File: config.mk
export PLATFORM = asap7
export DESIGN_NAME = comm_master
export DESIGN_NICKNAME = d
export VERILOG_FILES = /design/src/rtl/comm_pkg.sv /design/src/rtl/comm_master_uart_rx.sv /design/src/rtl/comm_master.sv
export SDC_FILE = /design/constraint.sdc
export NUM_CORES = 1
export LEC_CHECK = 0
export ABC_CLOCK_PERIOD_IN_PS = 280
export BUFFER_PORTS_ARGS = -buffer_cell BUFx2_ASAP7_75t_R
export CORE_MARGIN = 1.5
export CORE_UTILIZATION = 55
export CORNER = BC
export CTS_CLUSTER_DIAMETER = 40
export DETAILED_ROUTE_END_ITERATION = 8
export PLACE_DENSITY = 0.8
export SYNTH_ARGS = -nofsm -noshare
export SYNTH_HDL_FRONTEND = slang
export SYNTH_SLANG_ARGS = --single-unit
File: constraint.sdc
# times in ps, capacitances in fF
create_clock -name clk -period 280 [get_ports clk]
set_input_delay 56 -clock clk [delete_from_list [all_inputs] [get_ports clk]]
set_output_delay 56 -clock clk [all_outputs]
set_load 1 [all_outputs]
File: src/rtl/comm_pkg.sv
// comm_pkg: shared types and protocol constants for the host
// command link (TX sequencer states, opcodes, response codes).
package comm_pkg;

  typedef enum logic [1:0] {
    IDLE,
    SEND_HI,
    SEND_LO
  } tx_state_t;

  typedef enum logic [2:0] {
    RX_IDLE,
    RX_START,
    RX_DATA,
    RX_STOP,
    RX_WAIT
  } rx_state_t;

  localparam logic [1:0] RD_REG = 2'b00;
  localparam logic [1:0] WR_REG = 2'b01;
  localparam logic [1:0] DUMP   = 2'b10;

  localparam logic [7:0] POS_ACK = 8'hA5;
  localparam logic [7:0] NEG_ACK = 8'hEE;

endpackage

File: src/rtl/comm_master_uart_rx.sv
// uart_rx: 8N1 receiver with 2-flop synchronizer, mid-bit
// sampling, glitch rejection and framing check.
module uart_rx
  import comm_pkg::*;
#(
  parameter int BAUD_DIV = 1736
) (
  input  logic       clk,
  input  logic       rst_n,
  input  logic       rx,
  output logic [7:0] rx_data,
  output logic       rx_rdy
);

  localparam logic [15:0] BAUD_M1 = 16'(BAUD_DIV - 1);
  localparam logic [15:0] HALF_M1 = 16'(BAUD_DIV / 2 - 1);

  rx_state_t   state;
  rx_state_t   state_nxt;
  logic        sync1;
  logic        sync2;
  logic        prev;
  logic [15:0] baud;
  logic [15:0] baud_nxt;
  logic [2:0]  bit_cnt;
  logic [2:0]  bit_cnt_nxt;
  logic [7:0]  data_nxt;
  logic        rdy_nxt;
  logic        tick;

  assign tick = (baud == 16'd0);

  always_comb begin
    state_nxt   = state;
    baud_nxt    = baud;
    bit_cnt_nxt = bit_cnt;
    data_nxt    = rx_data;
    rdy_nxt     = 1'b0;
    if (state inside {RX_START, RX_DATA, RX_STOP}) begin
      baud_nxt = tick ? BAUD_M1 : baud - 16'd1;
    end
    unique case (state)
      RX_IDLE: begin
        if (prev && !sync2) begin
          baud_nxt  = HALF_M1;
          state_nxt = RX_START;
        end
      end
      RX_START: begin
        // a start bit that is high again at mid-bit was a glitch
        if (tick) begin
          bit_cnt_nxt = '0;
          state_nxt   = sync2 ? RX_IDLE : RX_DATA;
        end
      end
      RX_DATA: begin
        if (tick) begin
          data_nxt    = {sync2, rx_data[7:1]};
          bit_cnt_nxt = bit_cnt + 3'd1;
          if (bit_cnt == 3'd7) begin
            state_nxt = RX_STOP;
          end
        end
      end
      RX_STOP: begin
        if (tick) begin
          rdy_nxt   = sync2;
          state_nxt = sync2 ? RX_IDLE : RX_WAIT;
        end
      end
      RX_WAIT: begin
        if (sync2) begin
          state_nxt = RX_IDLE;
        end
      end
      default: state_nxt = RX_IDLE;
    endcase
  end

  always_ff @(posedge clk or negedge rst_n) begin
    if (!rst_n) begin
      sync1   <= 1'b1;
      sync2   <= 1'b1;
      prev    <= 1'b1;
      state   <= RX_IDLE;
      baud    <= '0;
      bit_cnt <= '0;
      rx_data <= '0;
      rx_rdy  <= 1'b0;
    end else begin
      sync1   <= rx;
      sync2   <= sync1;
      prev    <= sync2;
      state   <= state_nxt;
      baud    <= baud_nxt;
      bit_cnt <= bit_cnt_nxt;
      rx_data <= data_nxt;
      rx_rdy  <= rdy_nxt;
    end
  end

endmodule

File: src/rtl/comm_master.sv
// comm_master: sends 16-bit commands as two 8N1 frames (high
// byte first) and collects response bytes behind a sticky flag.
module comm_master
  import comm_pkg::*;
#(
  parameter int BAUD_DIV = 1736
) (
  input  logic        clk,
  input  logic        rst_n,
  input  logic [15:0] cmd,
  input  logic        snd_cmd,
  output logic        TX,
  input  logic        RX,
  output logic        busy,
  output logic        cmd_cmplt,
  output logic [7:0]  resp,
  output logic        resp_rdy,
  input  logic        clr_resp_rdy
);

  localparam logic [15:0] BAUD_M1 = 16'(BAUD_DIV - 1);

  tx_state_t   state;
  tx_state_t   state_nxt;
  logic        snd_q;
  logic [15:0] cmd_q;
  logic [15:0] hold;
  logic [15:0] hold_nxt;
  logic [9:0]  shift;
  logic [9:0]  shift_nxt;
  logic [3:0]  bit_cnt;
  logic [3:0]  bit_cnt_nxt;
  logic [15:0] baud;
  logic [15:0] baud_nxt;
  logic        busy_nxt;
  logic        cmplt_nxt;
  logic [7:0]  rx_data;
  logic        rx_rdy;

  // request is registered so TX/busy move one edge after snd_cmd
  always_ff @(posedge clk or negedge rst_n) begin
    if (!rst_n) begin
      snd_q <= 1'b0;
      cmd_q <= '0;
    end else begin
      snd_q <= snd_cmd;
      cmd_q <= cmd;
    end
  end

  always_comb begin
    state_nxt   = state;
    hold_nxt    = hold;
    shift_nxt   = shift;
    bit_cnt_nxt = bit_cnt;
    baud_nxt    = baud;
    busy_nxt    = busy;
    cmplt_nxt   = cmd_cmplt;
    unique case (state)
      IDLE: begin
        if (snd_q) begin
          hold_nxt    = cmd_q;
          shift_nxt   = {1'b1, cmd_q[15:8], 1'b0};
          bit_cnt_nxt = '0;
          baud_nxt    = BAUD_M1;
          busy_nxt    = 1'b1;
          cmplt_nxt   = 1'b0;
          state_nxt   = SEND_HI;
        end
      end
      SEND_HI, SEND_LO: begin
        if (baud != 16'd0) begin
          baud_nxt = baud - 16'd1;
        end else begin
          baud_nxt = BAUD_M1;
          if (bit_cnt != 4'd9) begin
            shift_nxt   = {1'b1, shift[9:1]};
            bit_cnt_nxt = bit_cnt + 4'd1;
          end else if (state == SEND_HI) begin
            // low byte start bit follows the stop bit directly
            hold_nxt    = {hold[7:0], hold[15:8]};
            shift_nxt   = {1'b1, hold[7:0], 1'b0};
            bit_cnt_nxt = '0;
            state_nxt   = SEND_LO;
          end else begin
            busy_nxt  = 1'b0;
            cmplt_nxt = 1'b1;
            state_nxt = IDLE;
          end
        end
      end
      default: state_nxt = IDLE;
    endcase
  end

  always_ff @(posedge clk or negedge rst_n) begin
    if (!rst_n) begin
      state     <= IDLE;
      hold      <= '0;
      shift     <= '1;
      bit_cnt   <= '0;
      baud      <= '0;
      busy      <= 1'b0;
      cmd_cmplt <= 1'b0;
    end else begin
      state     <= state_nxt;
      hold      <= hold_nxt;
      shift     <= shift_nxt;
      bit_cnt   <= bit_cnt_nxt;
      baud      <= baud_nxt;
      busy      <= busy_nxt;
      cmd_cmplt <= cmplt_nxt;
    end
  end

  assign TX = shift[0];

  uart_rx #(
    .BAUD_DIV(BAUD_DIV)
  ) u_rx (
    .clk    (clk),
    .rst_n  (rst_n),
    .rx     (RX),
    .rx_data(rx_data),
    .rx_rdy (rx_rdy)
  );

  // a new byte setting the flag beats a same-cycle clear
  always_ff @(posedge clk or negedge rst_n) begin
    if (!rst_n) begin
      resp     <= '0;
      resp_rdy <= 1'b0;
    end else begin
      if (rx_rdy) begin
        resp     <= rx_data;
        resp_rdy <= 1'b1;
      end else if (clr_resp_rdy) begin
        resp_rdy <= 1'b0;
      end
    end
  end

endmodule

* Yosys cells after proc, flatten, opt, wreduce, memory -nomap -nowiden
Cells that the tools add are included.
Storage, ports and cells: output and inout bits 12, input port bits 21, register bits 110, word-level logic and storage cells 115
Cells by class: eq/ne operators 20, mux-type cells 53, reductions and logical operators 19, $add $sub $neg 4
Operators by type and width (count):
- 16-bit 2-to-1 mux | 10
- 16-bit case mux with 2 select lines | 2
- 10-bit 2-to-1 mux | 4
- 16-bit by 1-bit subtractor with 16-bit output, second input constant | 2
- 3-bit 2-to-1 mux | 9
- 10-bit case mux with 2 select lines | 1
- 16-bit zero test | 1
- 4-bit 2-to-1 mux | 4
- 16-bit nonzero test | 1
- 3-bit case mux with 5 select lines | 1
- 1-bit 2-to-1 mux | 12
- 2-bit != test, second input constant | 6
- 2-bit 2-to-1 mux | 5
- 2-bit by 1-bit != test with 1-bit output, second input constant | 5
- 5-bit AND reduction | 2
- 4-bit case mux with 2 select lines | 1
- 3-bit by 2-bit == test with 1-bit output, second input constant | 2
- 3-bit == test, second input constant | 2
- 3-bit case mux with 2 select lines | 1
- 3-bit AND reduction | 2
- 6-bit AND reduction | 1
- 2-bit nonzero test | 3
- 4-bit by 1-bit adder with 4-bit output, second input constant | 1
- 4-bit != test, second input constant | 1
- other kinds (15) | 17

* Logic depth before layout (Yosys ltp)
Gate-level depths: netlist of the first run.
depth after elaboration 5, gate-level depth with buffers 8

* Modules after synthesis
From an unflattened synthesis of the first run, not the netlist that was laid out.
Unflattened totals: cell total of the unflattened synthesis 514, area, all modules 80.263 um^2
By module, submodules not included:
- comm_master | sequential area each 28.431 um^2, area each 54.383 um^2, cells an instance 353, instances 1
- uart_rx | sequential area each 12.889 um^2, area each 25.880 um^2, cells an instance 161, instances 1

* Worst setup path before layout of the first run
Ideal clock, no wire load.
path type register to register, start point register baud[0], end point register shift[0], setup slack 65.0 ps, cell stages (with the launch flop) 7, period minus slack after synthesis 215.0 ps, buffers on the path 1, arrival 199.7 ps, cell sequence DFFASRHQNx1 > AND4x2 > AND4x2 > AOI21x1 > BUFx6f > OR5x1 > OAI21x1
On the way: cells in the longest elaborated chain, start to end 3
Ends and longest elaborated chain:
- start, declared | line comm_master.sv:33 | logic [15:0] baud;
- start signal, assigned | line comm_master.sv:110 | baud <= baud_nxt;
- 16-bit nonzero test | line comm_master.sv:72 | if (baud != 16'd0) begin
- 2-bit != test (no source line)
- 4-bit AND reduction (no source line)
- end signal, assigned | line comm_master.sv:108 | shift <= shift_nxt;
- end, declared | line comm_master.sv:29 | logic [9:0] shift;
Every way passes these cells. A chain may end at the register's enable or synchronous reset.

* Final worst setup path of the first run
start point register baud[0], end point register bit_cnt[3]
On the way: cells in the longest elaborated chain, start to end 3
Ends and longest elaborated chain:
- 16-bit nonzero test | line comm_master.sv:72
- 2-bit != test (no source line)
- 4-bit AND reduction (no source line)
- end signal, assigned | line comm_master.sv:109 | bit_cnt <= bit_cnt_nxt;
- end, declared | line comm_master.sv:31 | logic [3:0] bit_cnt;
Every way passes these cells.

==> results of run 1 <==
metrics by stage:
step                cell area [µm²]  hold slack, ps
global placement               86.8            31.4
global route                   89.8          0.0390
finish                         89.8            3.41
floorplan                      83.0            30.2
detailed placement             86.8            31.7
CTS                            88.6           0.183
worst reg2reg max path: stages (launching register included):
cell	delay, ps
DFFASRHQNx1	58
AND4x2	37
AND4x2	38
AOI21x1	31
NOR2x1	50
AO32x1	32
final cells by class:
type / instances / area [µm²]
timing repair buffer: 61 / 4.74
multi-input combinational: 318 / 32.4
clock buffer: 12 / 1.46
tap: 86 / 2.51
clock inverter: 4 / 0.335
tie: 109 / 4.77
fill: 691 / 48.1
sequential: 109 / 41.3
inverter: 51 / 2.23
how the worst min path moves through the flow:
stage | end | slack [ps] | cells past startpoint
CTS | u_rx.sync1 | 0.2 | 1
global route | cmd_q[7] | 0.04 | 1
detailed placement | u_rx.sync2 | 32 | 1
global placement | u_rx.sync2 | 31 | 1
finish | cmd_q[7] | 3 | 1
floorplan | shift[0] | 30 | 0
logic make-up after synthesis:
| group | Yosys count | synth area share, % |
|---|---|---|
| buffers and inverters | 79 | 5.70 |
| other | 1 | 0.0559 |
| XOR/XNOR | 14 | 2.87 |
| flip-flops | 109 | 52.8 |
| AO/OA/AOI/OAI | 137 | 18.5 |
| AND/OR/NAND/NOR | 167 | 20.0 |
synthesized netlist by cell type, types with 2 or more instances:
| master | instances | area [µm²] |
|---|---|---|
| AO22x1 | 5 | 0.656 |
| OA21x2 | 39 | 3.98 |
| AND3x1 | 41 | 3.59 |
| BUFx3 | 5 | 0.437 |
| NOR2x1 | 11 | 0.962 |
| XNOR2x2 | 9 | 1.44 |
| INVx1 | 51 | 2.23 |
| OA211x2 | 2 | 0.233 |
| XOR2x2 | 5 | 0.802 |
| OR2x2 | 3 | 0.262 |
| AND4x2 | 2 | 0.233 |
| AO32x1 | 2 | 0.233 |
| AND2x2 | 33 | 2.89 |
| BUFx2 | 21 | 1.53 |
| AOI21x1 | 31 | 3.62 |
| DFFASRHQNx1 | 109 | 41.3 |
| OR3x1 | 13 | 1.14 |
| AND5x1 | 13 | 1.52 |
| OAI21x1 | 8 | 0.933 |
| OR4x1 | 4 | 0.408 |
| NAND2x1 | 28 | 2.45 |
| AO21x1 | 43 | 3.76 |
| AND4x1 | 15 | 1.53 |
| OAI22x1 | 2 | 0.292 |
routing by layer:
metal | wire length, µm | track usage [%] | vias to the layer above
M1 | - | - | 1933
M2 | 458 | 16.5 | 2819
M3 | 701 | 15.4 | 302
M4 | 129 | 1.66 | 38
M5 | 42 | 2.43 | 0
M6 | 0 | 0 | 0
M7 | 0 | 0 | -
power groups by stage:
| stage | combinational [µW] | clock [µW] | sequential, µW |
|---|---|---|---|
| floorplan | 363 | 0 | 670 |
| global placement | 399 | 0 | 680 |
| detailed placement | 405 | 0 | 685 |
| CTS | 406 | 336 | 670 |
| global route | 431 | 353 | 678 |
| finish | 413 | 331 | 671 |
registers in the layout, indices dropped and copies added (netlist names), 2 cells and up:
register      cells
baud             16
cmd_q            16
hold             16
u_rx.baud        16
shift             9
resp              8
u_rx.rx_data      8
bit_cnt           4
u_rx.bit_cnt      3
u_rx.state        3
state             2
==> impl_metrics.py, run 1 <==
metrics = {
    "worst_hold_path": {
        "min_path_type": "in -> reg",
        "hold_start": "cmd[7]",
    },
    "setup_path": {
        "critical_path.most_common_cell": "AND4x2",
        "r2r_cells": 5,
        "worst-path-stages": 5,
        "cp-start-kind": "flip-flop",
        "endpoint": "bit_cnt[3]",
        "startpoint": "baud[0]",
        "crit_path_cell_trace": "AND4x2 > AND4x2 > AOI21x1 > NOR2x1 > AO32x1",
        "critPathMaxStageDelay_ps": 58,
        "path_buf_inv": 0,
        "crit_required_ps": 316,
        "critPathKind": "reg -> reg",
        "rrSetupSlack_ps": 21,
        "cp-end-kind": "flip-flop",
        "worstPathMaxFanout": 12,
        "r2r-end": "bit_cnt[3]",
        "r2r-start": "baud[0]",
        "cp_slowest_cell": "DFFASRHQNx1",
        "worst-endpoint-arrival_ps": 295,
        "cp_top_family": "simple AND/OR/NAND/NOR gates",
    },
    "cts": {
        "ctsResizeCount": 0,
        "cts_setup_buffers": 0,
        "ctsHoldBuffers": 0,
        "cts_buffer_depth": 2,
        "cts_made_buffers": 9,
        "cts_root_buf": "BUFx4",
        "clk_pin_slew_worst_paths_ps": 22,
        "insertion_delay_ps": 51,
        "cts_tree": "built",
        "h-tree-depth": 3,
        "clock_sinks": 109,
    },
    "layout": {
        "final_core_util_pct": 65.1,
        "antenna_cells": 0,
        "final_cells": 750,
        "final_cell_mix": "DFFASRHQNx1, TIEHIx1, INVx1",
        "drive_above_1_share_pct": 26.2,
        "area_growth_pct": 14.7,
        "fin_nets": 680,
    },
    "yosys": {
        "async_flop_share_pct": 100,
        "syn-instance-count": 507,
        "ys_ff_latch": 109,
        "synth_cell_types": 36,
        "ys_warn_count": 1,
        "yosysSeqAreaShare_pct": 52.8,
        "avgSynthCellArea_um2": 0.154,
        "synth-main-ff-cell": "DFFASRHQNx1",
        "syn-cell-area_um2": 78.3,
    },
    "placement": {
        "dpl_worst_slack_ps": 27.5,
        "io_buffers": 32,
        "dp_cells": 717,
        "hpwl_um": 943,
        "gp_congestion": 0.529,
    },
    "pwr": {
        "switching_power_uw": 480,
        "totalPowerFinal_uw": 1410,
        "p_comb_share_pct": 29.2,
        "p_per_area_mw_per_mm2": 15800,
        "ir_drop_v": 0.00582,
        "internal_power_uw": 934,
        "switching_share_pct": 33.9,
        "clkPwrFrac_pct": 23.4,
        "p_leak_uw": 0.0427,
        "p_seq_share_pct": 47.4,
    },
    "floorplanning": {
        "core_um2": 138,
        "initial_core_util_pct": 56.7,
        "pin_count": 33,
        "rows": 43,
        "fp.dieArea_um2": 223,
        "die_y_um": 14.9,
        "dieWidth_um": 14.9,
    },
    "sta": {
        "period_needed_ps": 259,
        "period_share_pct": 92.4,
        "worstMarginPinSlew_ps": 116,
        "rsz0062_at_grt": "false",
        "drv_slew": 0,
        "fmax_mhz": 3870,
        "setup_viol": 0,
        "fin_ws_ps": 21.3,
        "skew_ps": 4.28,
        "hold_viol": 0,
        "slew-limit-headroom_pct": 63.7,
        "tns_ps": 0,
    },
    "detailed_routing": {
        "via_count": 5092,
        "antenna_left": 0,
        "drt_iter0_drc": 179,
        "viasPerCell": 6.79,
        "routed_wl_um": 1330,
        "wl_per_cell_um": 1.77,
        "drt_first_pass_iters": 4,
        "drc_errors": 0,
    },
    "global_route": {
        "grt_use_total_pct": 7.38,
        "grt_pass1_wl_um": 2220,
        "grt_max_degree": 37,
        "grt_pass1_vias": 4714,
        "overflow": 0,
    },
    "run_status": {
        "outcome": "finished, final reports clean",
    },
    "job": {
        "cap_violations": 0,
    },
}
Power figures use the tool's default switching activity.
==> run 2, diff against run 1 <==
--- a/config.mk
+++ b/config.mk
@@ -7,6 +7,7 @@
 export LEC_CHECK = 0
 export ABC_CLOCK_PERIOD_IN_PS = 280
 export BUFFER_PORTS_ARGS = -buffer_cell BUFx2_ASAP7_75t_R
+export CAP_MARGIN = 20
 export CORE_MARGIN = 1.5
 export CORE_UTILIZATION = 55
 export CORNER = BC
@@ -15,4 +16,6 @@
 export PLACE_DENSITY = 0.8
 export SYNTH_ARGS = -nofsm -noshare
 export SYNTH_HDL_FRONTEND = slang
+export SYNTH_HIERARCHICAL = 1
+export SYNTH_MINIMUM_KEEP_SIZE = 0
 export SYNTH_SLANG_ARGS = --single-unit
==> run 2 against run 1 <==
Effect of this change:
- power up 55%
- via count up 1.4%
- core utilization fell by 0.82 points
- routed wire length up 0.90%
- highest routed layer unchanged
==> impl_metrics.py, run 2 <==
metrics = {
    "run_status": {
        "outcome": "finished, final reports clean",
    },
    "sta": {
        "period_share_pct": 89.1,
        "rsz0062_at_grt": "false",
        "worstMarginPinSlew_ps": 121,
        "slew-limit-headroom_pct": 62.3,
        "fmax_mhz": 4010,
        "period_needed_ps": 250,
        "hold_viol": 0,
        "setup_viol": 0,
        "drv_slew": 0,
        "tns_ps": 0,
        "skew_ps": 4.42,
    },
    "detailed_routing": {
        "viasPerCell": 6.80,
        "via_count": 5165,
        "routed_wl_um": 1340,
        "drc_errors": 0,
        "wl_per_cell_um": 1.77,
        "route.m3.wl_um": 737,
        "drt_first_pass_iters": 4,
        "antenna_left": 0,
        "wl_m2_um": 468,
        "drt_iter0_drc": 162,
        "dr_wl_m4_um": 104,
    },
    "worst_hold_path": {
        "min_path_type": "in -> reg",
        "hold_path_depth": 2,
    },
    "setup_path": {
        "critPathKind": "reg -> reg",
        "worst-path-stages": 6,
        "cp-start-kind": "flip-flop",
        "r2r_cells": 6,
        "path_buf_inv": 1,
        "cp_slowest_cell": "DFFASRHQNx1",
        "crit_required_ps": 319,
        "crit_path_cell_trace": "AND5x2 > AND2x4 > AO21x2 > BUFx6f > AND3x1 > OA21x2",
        "cp_top_family": "simple AND/OR/NAND/NOR gates",
        "worst-endpoint-arrival_ps": 288,
        "worstPathMaxFanout": 21,
        "cp-end-kind": "flip-flop",
        "critPathMaxStageDelay_ps": 60,
    },
    "placement": {
        "dp_cells": 726,
        "hpwl_um": 948,
        "io_buffers": 32,
        "gp_congestion": 0.506,
    },
    "layout": {
        "n_fill_cell": 670,
        "final_core_util_pct": 64.3,
        "final_cells": 760,
        "fin_nets": 688,
        "antenna_cells": 0,
        "multiInputGateArea_um2": 33.7,
        "final_cell_mix": "DFFASRHQNx1, TIEHIx1, AO21x1",
        "area_growth_pct": 14.6,
        "final-seq-area_um2": 41.3,
        "drive_above_1_share_pct": 27.7,
    },
    "floorplanning": {
        "dieWidth_um": 15.1,
        "core_um2": 143,
        "fp.dieArea_um2": 227,
        "rows": 44,
        "die_y_um": 15.1,
        "pin_count": 33,
        "initial_core_util_pct": 56.1,
    },
    "cts": {
        "cts_tree": "built",
        "cts_root_buf": "BUFx4",
        "h-tree-depth": 3,
        "cts_made_buffers": 9,
        "cts_setup_buffers": 0,
        "clk_pin_slew_worst_paths_ps": 24,
        "clock_sinks": 109,
        "insertion_delay_ps": 52,
        "cts_buffer_depth": 2,
    },
    "yosys": {
        "ys_ff_latch": 109,
        "synth.most_common_cell": "DFFASRHQNx1",
        "async_flop_share_pct": 100,
        "synth-main-ff-cell": "DFFASRHQNx1",
        "ys_warn_count": 33,
        "synthTopCellsByArea": "DFFASRHQNx1, AO21x1, OA21x2",
        "yosysSeqAreaShare_pct": 51.5,
        "yosys-top-cells-count": "DFFASRHQNx1, AO21x1, INVx1",
        "avgSynthCellArea_um2": 0.156,
        "synth_top_cell_by_area": "DFFASRHQNx1",
        "syn-cell-area_um2": 80.3,
        "synth_top_cell_area_share_pct": 51.5,
        "synth_cell_types": 39,
        "syn-instance-count": 514,
    },
    "global_route": {
        "grt_max_degree": 37,
        "grt_use_total_pct": 7.37,
        "overflow": 0,
        "grt_pass1_vias": 4757,
        "grt_pass1_wl_um": 2230,
    },
    "pwr": {
        "ir_drop_v": 0.00694,
        "p_per_area_mw_per_mm2": 23800,
        "p_leak_uw": 0.0449,
    },
    "job": {
        "cap_violations": 0,
    },
}
run 2: worst register-to-register path, stage delays in order (launching register included):
cell,delay (ps)
DFFASRHQNx1,60
AND5x2,40
AND2x4,22
AO21x2,41
BUFx6f,34
AND3x1,25
OA21x2,15
run 2: path summary, 6_finish.rpt:
| path | start | slack (ps) | end |
|---|---|---|---|
| max in group asynchronous | rst_n | 186 | shift[7] |
| worst min-delay path | cmd[15] | 13 | cmd_q[15] |
| min in group asynchronous | rst_n | 20 | hold[15] |
| worst max register to register | baud[0] | 30 | bit_cnt[1] |
| worst max-delay path | baud[0] | 30 | bit_cnt[1] |
| worst min register to register | u_rx/sync1 | 32 | u_rx/sync2 |
run 2: layout make-up:
class                   instances  area share [%]
clock buffers                  11            1.44
clock inverters                 5            1.09
inverters                      57            2.71
multi-input cells             320            36.7
flip-flops and latches        109            44.9
well taps                      88            2.79
tie cells                     109            5.18
repair buffers                 61            5.20
run 2: kinds of logic (layout without fill, tap and decap cells):
kind of cell / after synthesis / in the layout / share of synthesized area [%]
AO/OA/AOI/OAI: 156 / 156 / 20.0
XOR/XNOR: 14 / 14 / 2.82
buffers and inverters: 83 / 134 / 6.41
flip-flops: 109 / 109 / 51.5
other: 2 / 109 / 0.109
AND/OR/NAND/NOR: 150 / 150 / 19.1
run 2: metal layers:
layer | vias up | share of wire (%) | track usage, %
M1 | 1942 | - | -
M2 | 2941 | 35 | 15.4
M3 | 244 | 55 | 15.8
M4 | 38 | 7.7 | 2.79
M5 | 0 | 2.5 | 1.78
M6 | 0 | 0 | 0
M7 | - | 0 | 0
run 2: stage by stage:
step / setup slack (ps) / instance area (µm²) / hold WS, ps / total power, µW
4_1_cts: 35.0 / 91.5 / 0.0259 / 2190
6_report: 30.5 / 92.0 / 12.7 / 2190
5_1_grt: 26.2 / 92.0 / 9.39 / 2260
3_3_place_gp: 42.5 / 88.3 / 31.1 / 1830
3_5_place_dp: 38.5 / 88.3 / 31.4 / 1840
2_1_floorplan: 71.2 / 84.9 / 30.2 / 1810
run 2: report_power, final:
| part | internal [µW] | leakage [µW] | switching [µW] |
|---|---|---|---|
| clock network | 136 | 0.00154 | 212 |
| logic | 480 | 0.0309 | 548 |
| registers | 670 | 0.0124 | 140 |
| total | 1290 | 0.0449 | 901 |
run 2: repair_timing:
| item | CTS | global route |
|---|---|---|
| endpoints found under the hold margin | 11 | 7 |
| resized for setup | 0 | 0 |
| hold buffers | 11 | 7 |
==> run 3, diff against run 2 <==
--- a/config.mk
+++ b/config.mk
@@ -14,6 +14,7 @@
 export CTS_CLUSTER_DIAMETER = 40
 export DETAILED_ROUTE_END_ITERATION = 8
 export PLACE_DENSITY = 0.8
+export REMOVE_ABC_BUFFERS = 1
 export SYNTH_ARGS = -nofsm -noshare
 export SYNTH_HDL_FRONTEND = slang
 export SYNTH_HIERARCHICAL = 1
==> run 3 against run 2 <==
Effect of this change:
- sequential share of layout area up 0.18 points
- fmax shrank 0.80%
- first-iteration DRC count shrank 14%
- clock-buffer cell count unchanged
- hold slack got worse by 2.6 ps
- sequential cell count did not move
- clock power is 6.9% lower
- global-route usage is 0.24 points lower
- sequential power about the same
- largest cell class unchanged
- clock skew decreased by 0.55 ps
- via count is 0.99% lower
==> impl_metrics.py, run 3 (same netlist as run 2, synthesis figures left out) <==
metrics = {
    "layout": {
        "fin_nets": 687,
        "multiInputGateArea_um2": 33.7,
        "final_cells": 759,
        "area_growth_pct": 14.1,
        "n_fill_cell": 701,
        "drive_above_1_share_pct": 27.6,
        "antenna_cells": 0,
        "final_cell_mix": "DFFASRHQNx1, TIEHIx1, AO21x1",
        "final-seq-area_um2": 41.3,
    },
    "global_route": {
        "overflow": 0,
        "grt_pass1_vias": 4656,
        "grt_pass1_wl_um": 2160,
        "grt_use_total_pct": 7.13,
        "grt_max_degree": 37,
    },
    "detailed_routing": {
        "antenna_left": 0,
        "viasPerCell": 6.74,
        "via_count": 5114,
        "routed_wl_um": 1310,
        "drc_errors": 0,
        "drt_first_pass_iters": 5,
        "drt_iter0_drc": 140,
        "wl_per_cell_um": 1.72,
    },
    "run_status": {
        "outcome": "finished, final reports clean",
    },
    "placement": {
        "hpwl_um": 922,
        "io_buffers": 32,
        "dp_cells": 725,
        "dpl_worst_slack_ps": 36.7,
        "gp_congestion": 0.522,
    },
    "setup_path": {
        "cp_top_family": "simple AND/OR/NAND/NOR gates",
        "crit_required_ps": 317,
        "critPathMaxStageDelay_ps": 60,
        "cp_slowest_cell": "DFFASRHQNx1",
        "r2r-start": "baud[0]",
        "critPathKind": "reg -> reg",
        "crit_path_cell_trace": "AND5x2 > AND2x4 > AO21x2 > BUFx3 > AND4x1 > AO21x1",
        "worstPathMaxFanout": 19,
        "path_buf_inv": 1,
        "startpoint": "baud[0]",
        "worst-endpoint-arrival_ps": 289,
        "cp-start-kind": "flip-flop",
        "cp-end-kind": "flip-flop",
    },
    "sta": {
        "skew_ps": 3.87,
        "worstMarginPinSlew_ps": 106,
        "period_share_pct": 89.8,
        "rsz0062_at_grt": "false",
        "slew-limit-headroom_pct": 66.9,
        "fin_ws_ps": 28.4,
        "drv_slew": 0,
        "fmax_mhz": 3980,
        "tns_ps": 0,
        "setup_viol": 0,
        "hold_viol": 0,
        "period_needed_ps": 252,
    },
    "floorplanning": {
        "fp.dieArea_um2": 227,
        "dieWidth_um": 15.1,
        "die_y_um": 15.1,
        "rows": 44,
        "initial_core_util_pct": 56.1,
        "core_um2": 143,
        "pin_count": 33,
    },
    "cts": {
        "clock_sinks": 109,
        "cts_buffer_depth": 2,
        "cts_setup_buffers": 0,
        "ctsResizeCount": 0,
        "cts_root_buf": "BUFx4",
        "h-tree-depth": 3,
        "cts_made_buffers": 9,
        "clk_pin_slew_worst_paths_ps": 23,
        "insertion_delay_ps": 51,
        "ctsHoldBuffers": 3,
        "cts_tree": "built",
    },
    "pwr": {
        "p_leak_uw": 0.0445,
        "p_per_area_mw_per_mm2": 23600,
        "ir_drop_v": 0.00667,
    },
    "worst_hold_path": {
        "min_path_type": "in -> async",
    },
    "job": {
        "cap_violations": 0,
    },
}
-- run 3: cell types whose count changed in the layout (fill, tap and decap cells not counted), sizes merged --
cell	before	now
BUF	72	71
-- run 3: power by group --
group | internal, µW | switching (µW) | total [µW]
clock | 120 | 204 | 324
combinational | 480 | 549 | 1030
sequential | 670 | 139 | 809
-- run 3: path summary, 6_finish.rpt --
check	end	slack (ps)	depth (start not counted)
setup / recovery	state[1]	28	6
min in group clk	cmd_q[3]	13	2
hold / removal	baud[14]	10	1
setup reg to reg	state[1]	28	6
max in group asynchronous	shift[1]	188	2
hold reg to reg	u_rx/sync2	32	1
-- run 3: final cells by class --
class                           count  area share, %
Timing Repair Buffer               60           5.06
Clock buffer                       11           1.34
Inverter                           57           2.72
Sequential cell                   109           45.1
Multi-Input combinational cell    320           36.8
Tap cell                           88           2.80
Clock inverter                      5          0.971
Tie cell                          109           5.20
-- run 3: through the flow --
stage | power [µW] | instance area, µm² | utilization [%] | hold WS, ps
after global routing | 2230 | 91.6 | 64.0 | 8.22
after detailed placement | 1840 | 88.2 | 61.6 | 31.7
after CTS | 2160 | 90.5 | 63.3 | 0.0675
final | 2160 | 91.6 | 64.0 | 10.1
after floorplan | 1680 | 82.3 | - | 30.2
after global placement | 1830 | 88.2 | 61.6 | 31.2
-- run 3: metal layers --
layer,up-vias,track usage [%],wire length [µm]
M5,0,1.71,28
M1,1940,-,-
M6,0,0,0
M4,36,2.49,116
M7,-,0,0
M2,2860,15.6,469
M3,278,14.9,695
